==> config.mk <==
export PLATFORM = asap7
export DESIGN_NAME = second_counter
export DESIGN_NICKNAME = d
export VERILOG_FILES = /design/src/rtl/clock_pkg.sv /design/src/rtl/btn_sync_fall.sv /design/src/rtl/second_counter.sv
export SDC_FILE = /design/constraint.sdc
export NUM_CORES = 1
export LEC_CHECK = 0
export BUFFER_PORTS_ARGS = -buffer_cell BUFx2_ASAP7_75t_R
export CAP_MARGIN = 20
export CORE_MARGIN = 0.5
export CORE_UTILIZATION = 55
export CORNER = TC
export CTS_CLUSTER_DIAMETER = 10
export CTS_CLUSTER_SIZE = 24
export DETAILED_ROUTE_END_ITERATION = 8
export HOLD_SLACK_MARGIN = 2.0
export PLACE_DENSITY_LB_ADDON = 0.1
export SETUP_SLACK_MARGIN = 10.0
export SLEW_MARGIN = 15
export SYNTH_ARGS = -nofsm -noshare
export SYNTH_HDL_FRONTEND = slang
export SYNTH_SLANG_ARGS = --single-unit
==> constraint.sdc <==
# times in ps, capacitances in fF
create_clock -name clk -period 321 [get_ports clk]
set_clock_uncertainty 5 [all_clocks]
set_input_delay 64.2 -clock clk [delete_from_list [all_inputs] [get_ports clk]]
set_output_delay 64.2 -clock clk [all_outputs]
set_load 0.5 [all_outputs]
==> src/rtl/clock_pkg.sv <==
// -----------------------------------------------------------------------------
// clock_pkg
//
// Constants and small helpers shared by the clock chain counters (second,
// minute and hour counters).
//
//   SEC_MAX / MIN_MAX : highest legal seconds / minutes value (6-bit).
//   MODE_RUN/MODE_SET : encoding of the synchronized mode switch.
//   adj_e             : manual adjust request decoded from the press pulses.
//   wrap_inc/wrap_dec : modulo (max+1) step used by the adjust buttons and by
//                       the run-mode increment.
//   decode_adj        : turns the add/deduct press pulses into one request.
// -----------------------------------------------------------------------------
package clock_pkg;

  localparam logic [5:0] SEC_MAX  = 6'd59;
  localparam logic [5:0] MIN_MAX  = 6'd59;

  localparam logic       MODE_RUN = 1'b0;
  localparam logic       MODE_SET = 1'b1;

  typedef enum logic [1:0] {
    ADJ_NONE = 2'd0,
    ADJ_UP   = 2'd1,
    ADJ_DOWN = 2'd2
  } adj_e;

  // Step up, wrapping max -> 0.
  function automatic logic [5:0] wrap_inc(input logic [5:0] v, input logic [5:0] max);
    return (v >= max) ? 6'd0 : v + 6'd1;
  endfunction

  // Step down, wrapping 0 -> max.
  function automatic logic [5:0] wrap_dec(input logic [5:0] v, input logic [5:0] max);
    return (v == 6'd0) ? max : v - 6'd1;
  endfunction

  // Both buttons pressed in the same cycle cancel out.
  function automatic adj_e decode_adj(input logic add_p, input logic deduct_p);
    adj_e a;
    a = ADJ_NONE;
    if (add_p && !deduct_p) a = ADJ_UP;
    else if (deduct_p && !add_p) a = ADJ_DOWN;
    return a;
  endfunction

endpackage

==> src/rtl/btn_sync_fall.sv <==
// -----------------------------------------------------------------------------
// btn_sync_fall
//
// Multi-flop synchronizer for one raw asynchronous input, followed by a
// falling-edge detector. Intended for active-low pushbuttons: a press is a
// 1 -> 0 transition of the synchronized level and yields a single-cycle pulse.
// No debounce is done; every clean falling edge is one press.
//
// Latency from a raw edge to the fall pulse is SYNC_STAGES+1 clocks.
//
// Parameters:
//   SYNC_STAGES : synchronizer depth (>= 2).
//   RST_VAL     : value loaded into the chain and edge flop on reset. 1 for
//                 buttons (released), so reset never produces a press.
//
// Ports:
//   clk   in   system clock
//   reset in   asynchronous active-low reset
//   raw   in   unsynchronized input pin
//   sync  out  synchronized level
//   fall  out  one-cycle pulse on a 1 -> 0 transition of sync
// -----------------------------------------------------------------------------
module btn_sync_fall #(
  parameter int   SYNC_STAGES = 2,
  parameter logic RST_VAL     = 1'b1
) (
  input  logic clk,
  input  logic reset,
  input  logic raw,
  output logic sync,
  output logic fall
);

  logic [SYNC_STAGES-1:0] r_chain;
  logic                   r_prev;
  logic                   r_fall;
  logic                   w_sync;

  assign w_sync = r_chain[SYNC_STAGES-1];

  always_ff @(posedge clk or negedge reset) begin
    if (!reset) begin
      r_chain <= {SYNC_STAGES{RST_VAL}};
      r_prev  <= RST_VAL;
      r_fall  <= 1'b0;
    end else begin
      r_chain <= {r_chain[SYNC_STAGES-2:0], raw};
      r_prev  <= w_sync;
      // previous synchronized level high, current low
      r_fall  <= r_prev & ~w_sync;
    end
  end

  assign sync = w_sync;
  assign fall = r_fall;

endmodule

==> src/rtl/second_counter.sv <==
// -----------------------------------------------------------------------------
// second_counter
//
// First stage of the clock chain. A prescaler divides the board clock down to
// a 1 Hz tick, and the tick advances a 0..59 seconds counter. The 59 -> 0
// rollover produces a one-cycle carry that feeds the minute counter.
//
// In set mode the prescaler is frozen at 0 and the add/deduct buttons step the
// seconds value up/down with wrap-around. Manual wraps never produce a carry.
//
// Parameters:
//   CLK_HZ      : input clock frequency; prescaler counts 0..CLK_HZ-1.
//   SYNC_STAGES : synchronizer depth for mode/add/deduct (>= 2).
//
// Ports:
//   clk      in   system clock
//   reset    in   asynchronous active-low reset
//   mode     in   raw switch, 0 = run, 1 = set
//   add      in   raw pushbutton, active-low
//   deduct   in   raw pushbutton, active-low
//   second   out  seconds value 0..59
//   carry    out  one-cycle pulse on a run-mode 59 -> 0 rollover
//   tick_1hz out  one-cycle pulse on each prescaler wrap (run mode only)
// -----------------------------------------------------------------------------
module second_counter
  import clock_pkg::*;
#(
  parameter int CLK_HZ      = 50_000_000,
  parameter int SYNC_STAGES = 2
) (
  input  logic       clk,
  input  logic       reset,
  input  logic       mode,
  input  logic       add,
  input  logic       deduct,
  output logic [5:0] second,
  output logic       carry,
  output logic       tick_1hz
);

  localparam int               PRE_W   = (CLK_HZ > 1) ? $clog2(CLK_HZ) : 1;
  localparam logic [PRE_W-1:0] PRE_MAX = PRE_W'(CLK_HZ - 1);

  logic             w_mode_s;
  logic             w_add_p;
  logic             w_deduct_p;
  logic             w_unused_mode_fall;
  logic             w_unused_add_sync;
  logic             w_unused_deduct_sync;
  adj_e             w_adj;

  logic [PRE_W-1:0] r_pre;
  logic [5:0]       r_second;
  logic             r_carry;
  logic             r_tick;

  // The mode chain resets to run rather than to the button idle level, so a
  // freshly reset clock starts counting on the first edge after release.
  btn_sync_fall #(
    .SYNC_STAGES (SYNC_STAGES),
    .RST_VAL     (MODE_RUN)
  ) u_sync_mode (
    .clk   (clk),
    .reset (reset),
    .raw   (mode),
    .sync  (w_mode_s),
    .fall  (w_unused_mode_fall)
  );

  btn_sync_fall #(
    .SYNC_STAGES (SYNC_STAGES),
    .RST_VAL     (1'b1)
  ) u_sync_add (
    .clk   (clk),
    .reset (reset),
    .raw   (add),
    .sync  (w_unused_add_sync),
    .fall  (w_add_p)
  );

  btn_sync_fall #(
    .SYNC_STAGES (SYNC_STAGES),
    .RST_VAL     (1'b1)
  ) u_sync_deduct (
    .clk   (clk),
    .reset (reset),
    .raw   (deduct),
    .sync  (w_unused_deduct_sync),
    .fall  (w_deduct_p)
  );

  assign w_adj = decode_adj(w_add_p, w_deduct_p);

  always_ff @(posedge clk or negedge reset) begin
    if (!reset) begin
      r_pre    <= '0;
      r_second <= 6'd0;
      r_carry  <= 1'b0;
      r_tick   <= 1'b0;
    end else begin
      r_carry <= 1'b0;
      r_tick  <= 1'b0;
      if (w_mode_s == MODE_SET) begin
        // Set mode wins over a coincident wrap: the prescaler is simply
        // cleared, so no tick or carry can escape on the switch-over cycle.
        r_pre <= '0;
        case (w_adj)
          ADJ_UP:   r_second <= wrap_inc(r_second, SEC_MAX);
          ADJ_DOWN: r_second <= wrap_dec(r_second, SEC_MAX);
          default:  r_second <= r_second;
        endcase
      end else if (r_pre == PRE_MAX) begin
        r_pre   <= '0;
        r_tick  <= 1'b1;
        r_second <= wrap_inc(r_second, SEC_MAX);
        if (r_second >= SEC_MAX) r_carry <= 1'b1;
      end else begin
        r_pre <= r_pre + 1'b1;
      end
    end
  end

  assign second   = r_second;
  assign carry    = r_carry;
  assign tick_1hz = r_tick;

endmodule

# Word-level counts from Yosys, hierarchy flattened
# Index checks and enable logic that the tools add are counted.
[op_classes]
n_addsub = 3
n_lt_le_gt_ge = 1
n_eq_ne = 4
muxes = 14
bitwise_logic = 4
n_reduce_logical = 7
[op_table]
columns = ["operator", "n"]
rows = [
  ["26-bit 2-to-1 mux", 2],
  ["26-bit by 1-bit adder with 26-bit output, second input constant", 1],
  ["26-bit == test, second input constant", 1],
  ["6-bit 2-to-1 mux", 4],
  ["6-bit case mux with 2 select lines", 1],
  ["6-bit by 1-bit adder with 6-bit output, second input constant", 1],
  ["6-bit greater-or-equal comparator, second input constant", 1],
  ["6-bit logical NOT", 1],
  ["6-bit by 1-bit subtractor with 6-bit output, second input constant", 1],
  ["1-bit 2-to-1 mux", 5],
  ["2-bit 2-to-1 mux", 2],
  ["3-bit != test, second input constant", 1],
  ["1-bit AND", 2],
  ["2-bit by 1-bit == test with 1-bit output, second input constant", 1],
  ["2-bit == test, second input constant", 1],
  ["1-bit logical AND", 2],
  ["1-bit logical NOT", 2],
  ["1-bit NOT", 2],
  ["2-bit AND reduction", 1],
  ["2-bit nonzero test", 1],
]
[totals]
register_bits = 44
inputBits = 5
out_inout_bits = 8
word_cells = 44

# Depth between registers and ports, before layout
# Gate-level depths: netlist of run 1.
[depth]
word_depth = 7
ltp_mapped = 8
ltp_nobuf = 6

# Cells and area by module
# A second synthesis of run 1 with hierarchy kept.
[hier_totals]
cells_unflattened = 233
area_unflattened_um2 = 35.429
[modules_own_cells]
columns = ["mod", "n_inst", "cells_each", "area_per_inst_um2"]
rows = [
  ["second_counter", 1, 206, 29.787],
  ["btn_sync_fall", 3, 9, 1.881],
]

# Least setup slack after synthesis of run 1
# Ideal clock, no wire load.
[synth_timing]
path_kind = "flip-flop to flip-flop"
from = "register r_pre[0]"
to = "register r_pre[22]"
t_arrival_ps = 338.3
required_ps = 296.1
setup_slack_ps = -42.3
stages_incl_launch_ff = 8
period_less_slack_ps = 363.3
path_cell_list = "DFFASRHQNx1 -> OR5x1 -> BUFx6f -> OR3x2 -> OR4x2 -> OR5x1 -> NAND2x1 -> AND3x2"
[synth_between]
elab_chain_cells = 3
elab_cells_between_ends = 4
cone_classes = "1 x add/sub; 1 x eq/ne; 2 x mux"
[synth_lines]
columns = ["element", "line", "rtl"]
rows = [
  ["start, declared", "second_counter.sv:52", "logic [PRE_W-1:0] r_pre;"],
  ["start signal, assigned", "second_counter.sv:118", "r_pre <= r_pre + 1'b1;"],
  ["26-bit by 1-bit adder with 26-bit output / 26-bit == test (equally long branches)", "second_counter.sv:118, second_counter.sv:112", ""],
  ["26-bit 2-to-1 mux *", "second_counter.sv:112", "end else if (r_pre == PRE_MAX) begin"],
  ["26-bit 2-to-1 mux *", "second_counter.sv:103", "if (w_mode_s == MODE_SET) begin"],
]
# Mark *: on every way between the ends. The rest lies on a longest branch, timed or not.
# A chain may end at the register's enable or synchronous reset.

# Worst setup path after layout of run 1
[layout_timing]
from = "register r_pre[1]"
to = "register r_pre[22]"
# The elaborated chain is that of the path after synthesis.

==> results.md, run 1 <==
- The mean instance size in the synthesized netlist is around 0.15 um2.
- The share of final-layout standard cells stronger than drive strength 1 is 0.312.
- The total area inside the core boundary comes to 57.6 um2.
- The layout has around 320 filler cells.
- The number of global-route vias before repair is approximately 2.1k.
- The height of the die is 8.66 um.
- The final reports fail on negative setup slack.
- The critical path is of the reg -> reg type.
- The iteration-0 DRC count of the detailed router is 24.
- The effective utilization at floorplan is 0.561.
- The number of routed nets with antenna violations is 0.
- The clock root buffer is BUFx2_ASAP7_75t_R.
- The number of primary I/O pins is 13.
- The TritonCTS sink count is 44.
- The max-slew headroom at the worst pin is 0.517.
- The count of maximum capacitance violations is 0.
- The worst setup path startpoint is r_pre[1].
- In this run the static leakage power is 30.0 nW.
- The worst hold path belongs to the class in -> reg.
- The compound-gate portion of the synthesized area came to 0.100.
- The area share of the largest cell type after synthesis is 0.517.
- Setup violations remaining at the end of the flow were counted as 3.
- The maximum fanout encountered on the critical timing path is 4.
- Across the VDD grid, the largest voltage drop is around 2200 uV.
- The warning count from the yosys run is 1.
- After clock tree synthesis, the repair step resized 0 gates.
- Of all cell types, the one taking the most synthesized area is DFFASRHQNx1_ASAP7_75t_R.
- STA classifies the critical path endpoint as a flop.
- The flow ran to the end, but the final reports show violations.
- The latest clock arrival within the worst-skew pair is around 57 ps.
- The register-to-register path setup slack is -5 ps.
- The residual DRC count is 0.
- The synthesized-area fraction occupied by and/or/nand/nor cells is 0.293.
- The number of slew-limit violations in the final report is 0.
- Setup repair after global routing could not meet its margin everywhere.
- The worst register-to-register path has a depth of 6.
- After detailed routing, the average wire length per cell comes to roughly 1.4 um.
- In this run the tool buffered the top-level ports with 12 buffer cells.
- Of the available clock period, the critical path in the final layout requires 1.02.
- The total number of vias is between 2k and 2.5k.
- Yosys attributes the largest share of cell area to DFFASRHQNx1_ASAP7_75t_R 52%, AND3x1_ASAP7_75t_R 6.5%, NAND2x1_ASAP7_75t_R 5.1%.
- The maximum number of pins on one net before global-route repair is 35.
- The synthesis-to-finish area growth is 24.6%.
- In this run the most critical hold path is launched from deduct.
- The detailed-route vias per instance is between 6 and 7.
- The sequential element share of the synthesized area is 0.517.
- The worst-case setup slack after placement is -1.24 ps.
- The dominant combinational cell family by area after synthesis is simple AND/OR/NAND/NOR gates.
- The core utilization of the finished layout is 0.699.
- Of the total synthesized cell area, the portion taken by XOR and XNOR cells is 0.0348.
- The required arrival time at the worst endpoint is ~360 ps.
- The horizontal die dimension is between 8 and 9 um.
- The final weighted congestion of routability-driven global placement is around 0.55.
- The post-synthesis instance area is 32.3 um2.
- Wires add up to between 500 and 600 um.
- The capturing instance or port of the critical path is r_pre[22].
- The minimum clock period after layout is about 330 ps.
- The site row count is 28.
- The total iterations of the first detailed-routing run is 4.
- STA puts the critical path data arrival time at 363 ps.
- The top achievable clock speed is a little over 3 GHz.
- The area of the die is 75.0 um2.
- Once detailed placement completed, the half-perimeter wirelength came to ~380 um.
- The total power density per cell area is around 8100 nW/um2.
- The deepest clock path buffer count is 2.
- The number of hold violations in the final report is 0.
- The first global-routing pass estimated roughly 890 um of wire.
- At the pin with the least slew margin, the transition time is around 150 ps.
- The count of state elements after synthesis is 44.
- For this run, the total global-route usage over all layers was measured as 0.0920.
- The number of antenna diodes in the final layout is 0.
- Clock-pin slew was measured on the worst setup and hold paths at around 40 ps.
- The TritonCTS clock tree is done.
- The origin of the critical flop-to-flop path is r_pre[1].
- The number of distinct library cells after synthesis is 33.
- In this run the critical register-to-register path is captured at r_pre[22].
- The adder and majority cell fraction of the synthesized area is 0.
- For this run the aggregate overflow at the end of global routing stands at 0.
- The type of origin of the critical path is a flop.
- The worst setup margin is -5.31 ps.
- The H-tree generated during clock tree synthesis spans 2 levels.
- The number of buffers added by the clock tree synthesis step is 5.
- The cell count after synthesis came out at 216.
- At the end of the flow, the number of nets in the layout was 315.
[cell families after synthesis]
family,after synthesis
and+or+nand+nor,104
DFF,44
buffers and inverters,32
AOI/OAI and AO/OA,28
xor gates and xnor gates,7
other,1
[metrics by stage]
step	power (mW)	hold WS [ps]	TNS (ps)	cell area, um2	cells
global placement	0.252	41.6	0	39.0	351
detailed placement	0.253	43.4	-1.24	39.0	351
global route	0.337	9.37	-66.6	40.2	367
floorplan	0.226	32.5	-119	34.3	259
finish	0.325	13.1	-7.67	40.2	367
CTS	0.324	12.1	-14.9	40.1	366
[sequential cells by signal, summed over array words and instances, names as in the netlist]
name / count
second: 6
u_sync_deduct.fall: 1
u_sync_add.r_prev: 1
u_sync_deduct.r_prev: 1
carry: 1
r_pre: 26
tick_1hz: 1
u_sync_add.fall: 1
u_sync_add.r_chain: 2
u_sync_mode.r_chain: 2
u_sync_deduct.r_chain: 2
[critical path: stages, from the launching register on]
cell	delay, ps
DFFASRHQNx1_ASAP7_75t_R	68
OR5x1_ASAP7_75t_R	61
OR3x2_ASAP7_75t_R	44
OR4x2_ASAP7_75t_R	47
OR5x1_ASAP7_75t_R	46
NAND2x1_ASAP7_75t_R	14
AND3x2_ASAP7_75t_R	29
[power by group]
group | switching (mW) | internal [mW]
clock | 0.0533 | 0.0199
sequential | 0.00888 | 0.119
combinational | 0.0628 | 0.0614
[layout make-up]
class | count | area, um2 | share of cell area
multi-input combinational | 139 | 13.9 | 0.346
tap | 56 | 1.63 | 0.0406
tie | 44 | 1.92 | 0.0478
clock buffer | 5 | 0.365 | 0.00906
timing repair buffer | 53 | 4.48 | 0.111
sequential | 44 | 16.7 | 0.415
clock inverter | 3 | 0.219 | 0.00544
inverter | 23 | 1.01 | 0.0250
[layer usage]
| layer | GRT usage | share of wire | wire, um |
|---|---|---|---|
| M2 | 0.209 | 0.38 | 195 |
| M3 | 0.194 | 0.53 | 271 |
| M4 | 0.0197 | 0.065 | 33 |
| M5 | 0.0245 | 0.018 | 9 |
| M6 | 0 | 0 | 0 |
| M7 | 0 | 0 | 0 |
[worst min-delay path by stage]
stage / cells past startpoint / slack, ps / to
after global placement: 1 / 42 / u_sync_mode.r_chain[1]
final: 2 / 13 / u_sync_deduct.r_chain[0]
after floorplan: 0 / 33 / u_sync_add.r_chain[0]
after global routing: 2 / 9 / u_sync_deduct.r_chain[0]
after detailed placement: 1 / 43 / u_sync_add.r_chain[1]
after CTS: 2 / 12 / u_sync_deduct.r_chain[0]
[synthesized netlist by cell type, drive strengths merged]
master,count
OR2,9
AOI21,3
OA21,2
AND3,25
AO22,2
XNOR2,2
AND2,12
AO33,1
OA211,1
AO32,2
XOR2,5
DFFASRHQN,44
AND5,1
OAI21,7
TIEHI,1
AO221,1
BUF,9
NOR2,6
OAI22,2
OR4,9
AOI22,1
INV,23
AO21,6
OR3,19
OR5,2
AND4,2
NAND2,19
[layout by cell type (no fill, tap or decap), types with 2 or more instances in the layout]
cell type / n
AND2x2_ASAP7_75t_R: 11
AND3x1_ASAP7_75t_R: 24
AND4x1_ASAP7_75t_R: 2
AO21x1_ASAP7_75t_R: 6
AO22x1_ASAP7_75t_R: 2
AO32x1_ASAP7_75t_R: 2
AOI21x1_ASAP7_75t_R: 3
BUFx2_ASAP7_75t_R: 20
BUFx3_ASAP7_75t_R: 37
DFFASRHQNx1_ASAP7_75t_R: 44
INVx1_ASAP7_75t_R: 23
INVx3_ASAP7_75t_R: 3
NAND2x1_ASAP7_75t_R: 18
NOR2x1_ASAP7_75t_R: 6
OA21x2_ASAP7_75t_R: 2
OAI21x1_ASAP7_75t_R: 7
OAI22x1_ASAP7_75t_R: 2
OR2x2_ASAP7_75t_R: 7
OR2x4_ASAP7_75t_R: 2
OR3x1_ASAP7_75t_R: 18
OR4x1_ASAP7_75t_R: 8
OR5x1_ASAP7_75t_R: 2
TIEHIx1_ASAP7_75t_R: 44
XNOR2x2_ASAP7_75t_R: 2
XOR2x2_ASAP7_75t_R: 5
[what timing repair did]
action                                  CTS  global route
pin swaps                                 8             2
hold endpoints to repair                  3             0
endpoints found under the setup margin   10            12
setup buffers                             4             1
hold buffers                              3             0
(Power assumes the default switching activity.)
==> run 2, diff against run 1 <==
Settings changed: CORE_UTILIZATION 55 to 25, SYNTH_HIERARCHICAL from default to 1, SYNTH_MINIMUM_KEEP_SIZE from default to 0.
==> run 2 against run 1 <==
  * The flow now finishes without violations
  * Sequential cell count unchanged
  * Non-clock buffer count decreased by 15
  * Critical path depth decreased by 1
  * Critical endpoint is now r_pre[20]
  * Cell count increased by 6.5%
  * Combinational power increased by 27%
  * Largest power group is now combinational logic
==> results.md, run 2 <==
- Run status: complete, no violations (was finished with violations).
- The horizontal die dimension is 12.7 um (was 8.66 um).
- The latest clock arrival within the worst-skew pair came to 59 ps (was 57 ps).
- The period utilization is 0.953 (was 1.02).
- The residual DRC count was 0 (unchanged).
- The warning count from the yosys run was 35 (was 1).
- The post-synthesis instance area was 34.5 um2 (was 32.3 um2).
- The synthesis-to-finish area growth came to 21.3% (was 24.6%).
- The total grt overflow is 0 (unchanged).
- The required arrival time at the worst endpoint is 359 ps (was 358 ps).
- The data arrival time of the critical path is 345 ps (was 363 ps).
- The nature of the critical path endpoint was a flop (unchanged).
- The top achievable clock speed is 3.27 GHz (was 3.06 GHz).
- The type of origin of the critical path is a flop (unchanged).
- The count of input and output buffers is 12 (unchanged).
- The deepest clock path buffer count was 2 (unchanged).
- The kind of critical path was reg -> reg (unchanged).
- The amount of wire on M3 after detailed routing came to 316 um (was 271 um).
- The final weighted congestion of routability-driven global placement is 0.501 (was 0.553).
- The minimum clock period after layout is 306 ps (was 326 ps).
- The core area is 135 um2 (was 57.6 um2).
- The number of buffers added by the clock tree synthesis step is 5 (unchanged).
- The worst-case setup slack after placement came to 11.7 ps (was -1.24 ps).
- The number of routed nets with antenna violations was 0 (unchanged).
- The slew at the pin with the worst max-slew slack came to 108 ps (was 154 ps).
- The largest stage delay on the critical path was 63 ps (was 68 ps).
- The TritonCTS clock tree was done (unchanged).
- The number of slew-limit violations in the final report is 0 (unchanged).
- The clock root buffer is BUFx4_ASAP7_75t_R (was BUFx2_ASAP7_75t_R).
- The TritonCTS sink count is 44 (unchanged).
- The number of hold violations in the final report is 0 (unchanged).
- The total power density per cell area is 9560 nW/um2 (was 8080 nW/um2).
- The largest register by flop count is r_pre (unchanged).
- The global router's overall resource usage is 0.0531 (was 0.0920).
- The class of the most critical hold timing path was in -> reg (unchanged).
- The number of global-route vias before repair is 2075 (was 2087).
- The number of primary I/O pins is 13 (unchanged).
- The maximum number of pins on one net before global-route repair is 34 (was 35).
- The global-route wire length before repair was 1060 um (was 894 um).
- The mean instance size in the synthesized netlist is 0.151 um2 (was 0.149 um2).
- The worst vdd rail ir drop was 2860 uV (was 2170 uV).
- The slowest cell on the critical path is DFFASRHQNx1_ASAP7_75t_R (unchanged).
- The number of levels in the clock H-tree is 2 (unchanged).
- The area of the die is 162 um2 (was 75.0 um2).
- The height of the die is 12.7 um (was 8.66 um).
- The total number of vias is 2222 (was 2230).
- The core utilization of the finished layout was 0.309 (was 0.699).
- The number of setup violations in the final report is 0 (was 3).
- The detailed-route vias per instance is 5.68 (was 6.08).
- The number of flip-flops in the largest register is 26 (unchanged).
- Unrepaired setup endpoints after global routing: no (was yes).
- The final hold slack is 13.2 ps (was 13.1 ps).
- The maximum fanout encountered on the critical timing path was 8 (was 4).
- The final antenna diode count is 0 (unchanged).
- The aggregate routed wire length came to 652 um (was 509 um).
- The max-slew headroom at the worst pin came to 0.662 (was 0.517).
- The count of maximum capacitance violations is 0 (unchanged).
- The clock slew seen by the registers of the worst setup and hold paths was 28 ps (was 41 ps).
- The worst setup margin was 15.0 ps (was -5.31 ps).
- Most frequent cells in the layout: 44 x DFFASRHQNx1_ASAP7_75t_R, 44 x TIEHIx1_ASAP7_75t_R, 23 x INVx1_ASAP7_75t_R, 22 x BUFx3_ASAP7_75t_R, 17 x AND3x1_ASAP7_75t_R (was 44 x DFFASRHQNx1_ASAP7_75t_R, 44 x TIEHIx1_ASAP7_75t_R, 37 x BUFx3_ASAP7_75t_R, 24 x AND3x1_ASAP7_75t_R, 23 x INVx1_ASAP7_75t_R).
- The fill cell total of the finished layout is 669 (was 318).
- The static leakage is 28.3 nW (was 30.0 nW).
- The wire length per cell was 1.67 um (was 1.39 um).
- The wire length on M4 is 21 um (was 33 um).
- Ordered cell list for the critical path: OR5x2 -> OR4x2 -> OR3x1 -> XOR2x2 -> AND2x2 (was OR5x1 -> OR3x2 -> OR4x2 -> OR5x1 -> NAND2x1 -> AND3x2).
- The effective utilization at floorplan is 0.255 (was 0.561).
- The post-detailed-placement half-perimeter wirelength is 468 um (was 378 um).
- The number of cells produced by synthesis is 229 (was 216).
- The iteration-0 DRC count of the detailed router is 22 (was 24).
- The wire length the detailed router placed on M2 came to 293 um (was 195 um).
- The final net count is 309 (was 315).
- The site row count is 43 (was 28).
- The share of final-layout standard cells stronger than drive strength 1 was 0.302 (was 0.312).
- The total iterations of the first detailed-routing run is 2 (was 4).
run 2: worst paths after layout:
path / slack [ps] / from / end / depth (start not counted)
setup / recovery: 15 / r_pre[6] / r_pre[20] / 5
hold reg to reg: 41 / u_sync_mode/r_chain[0] / u_sync_mode/r_chain[1] / 1
hold / removal: 13 / add / u_sync_add/r_chain[0] / 2
min in group asynchronous: 15 / reset / u_sync_add/fall / 2
max in group asynchronous: 199 / reset / r_pre[22] / 3
setup reg to reg: 15 / r_pre[6] / r_pre[20] / 5
run 2: cell type report:
cell class	count	area, um2	area share
tap	86	2.51	0.0600
tie	44	1.92	0.0460
multi-input combinational	145	15.5	0.371
sequential	44	16.7	0.399
clock buffer	6	0.685	0.0164
clock inverter	2	0.175	0.00418
inverter	26	1.27	0.0303
timing repair buffer	38	3.09	0.0739
run 2: metal layers:
metal,global-route usage,part of all wire,vias up
M1,-,-,888
M3,0.0990,0.48,47
M6,0,0,0
M4,0.0140,0.032,15
M2,0.125,0.45,1272
M5,0.0243,0.032,0
M7,0,0,-
run 2: power by group:
part	internal [mW]	switching, mW	total, mW
Sequential	0.125	0.0170	0.142
Combinational	0.0811	0.0772	0.158
Clock	0.0420	0.0576	0.0995
run 2: repair_timing:
action,4_1_cts,5_1_grt
endpoints found under the setup margin,1,1
pin swaps,0,2
endpoints found under the hold margin,8,0
gates resized for setup,1,0
setup buffers,0,1
hold buffers,4,0
run 2: stage by stage:
stage	power (mW)	cells	setup TNS, ps	area [um2]
detailed placement	0.304	378	0	40.6
global route	0.420	391	0	41.8
floorplan	0.270	269	-2.61	36.2
finish	0.400	391	0	41.8
global placement	0.304	378	0	40.6
CTS	0.406	390	0	41.7
run 2: worst max-delay path: cells and delay by family (launching register included):
family / cells / cell delay (ps)
and+or+nand+nor: 4 / 186
DFF: 1 / 63
xor gates and xnor gates: 1 / 37
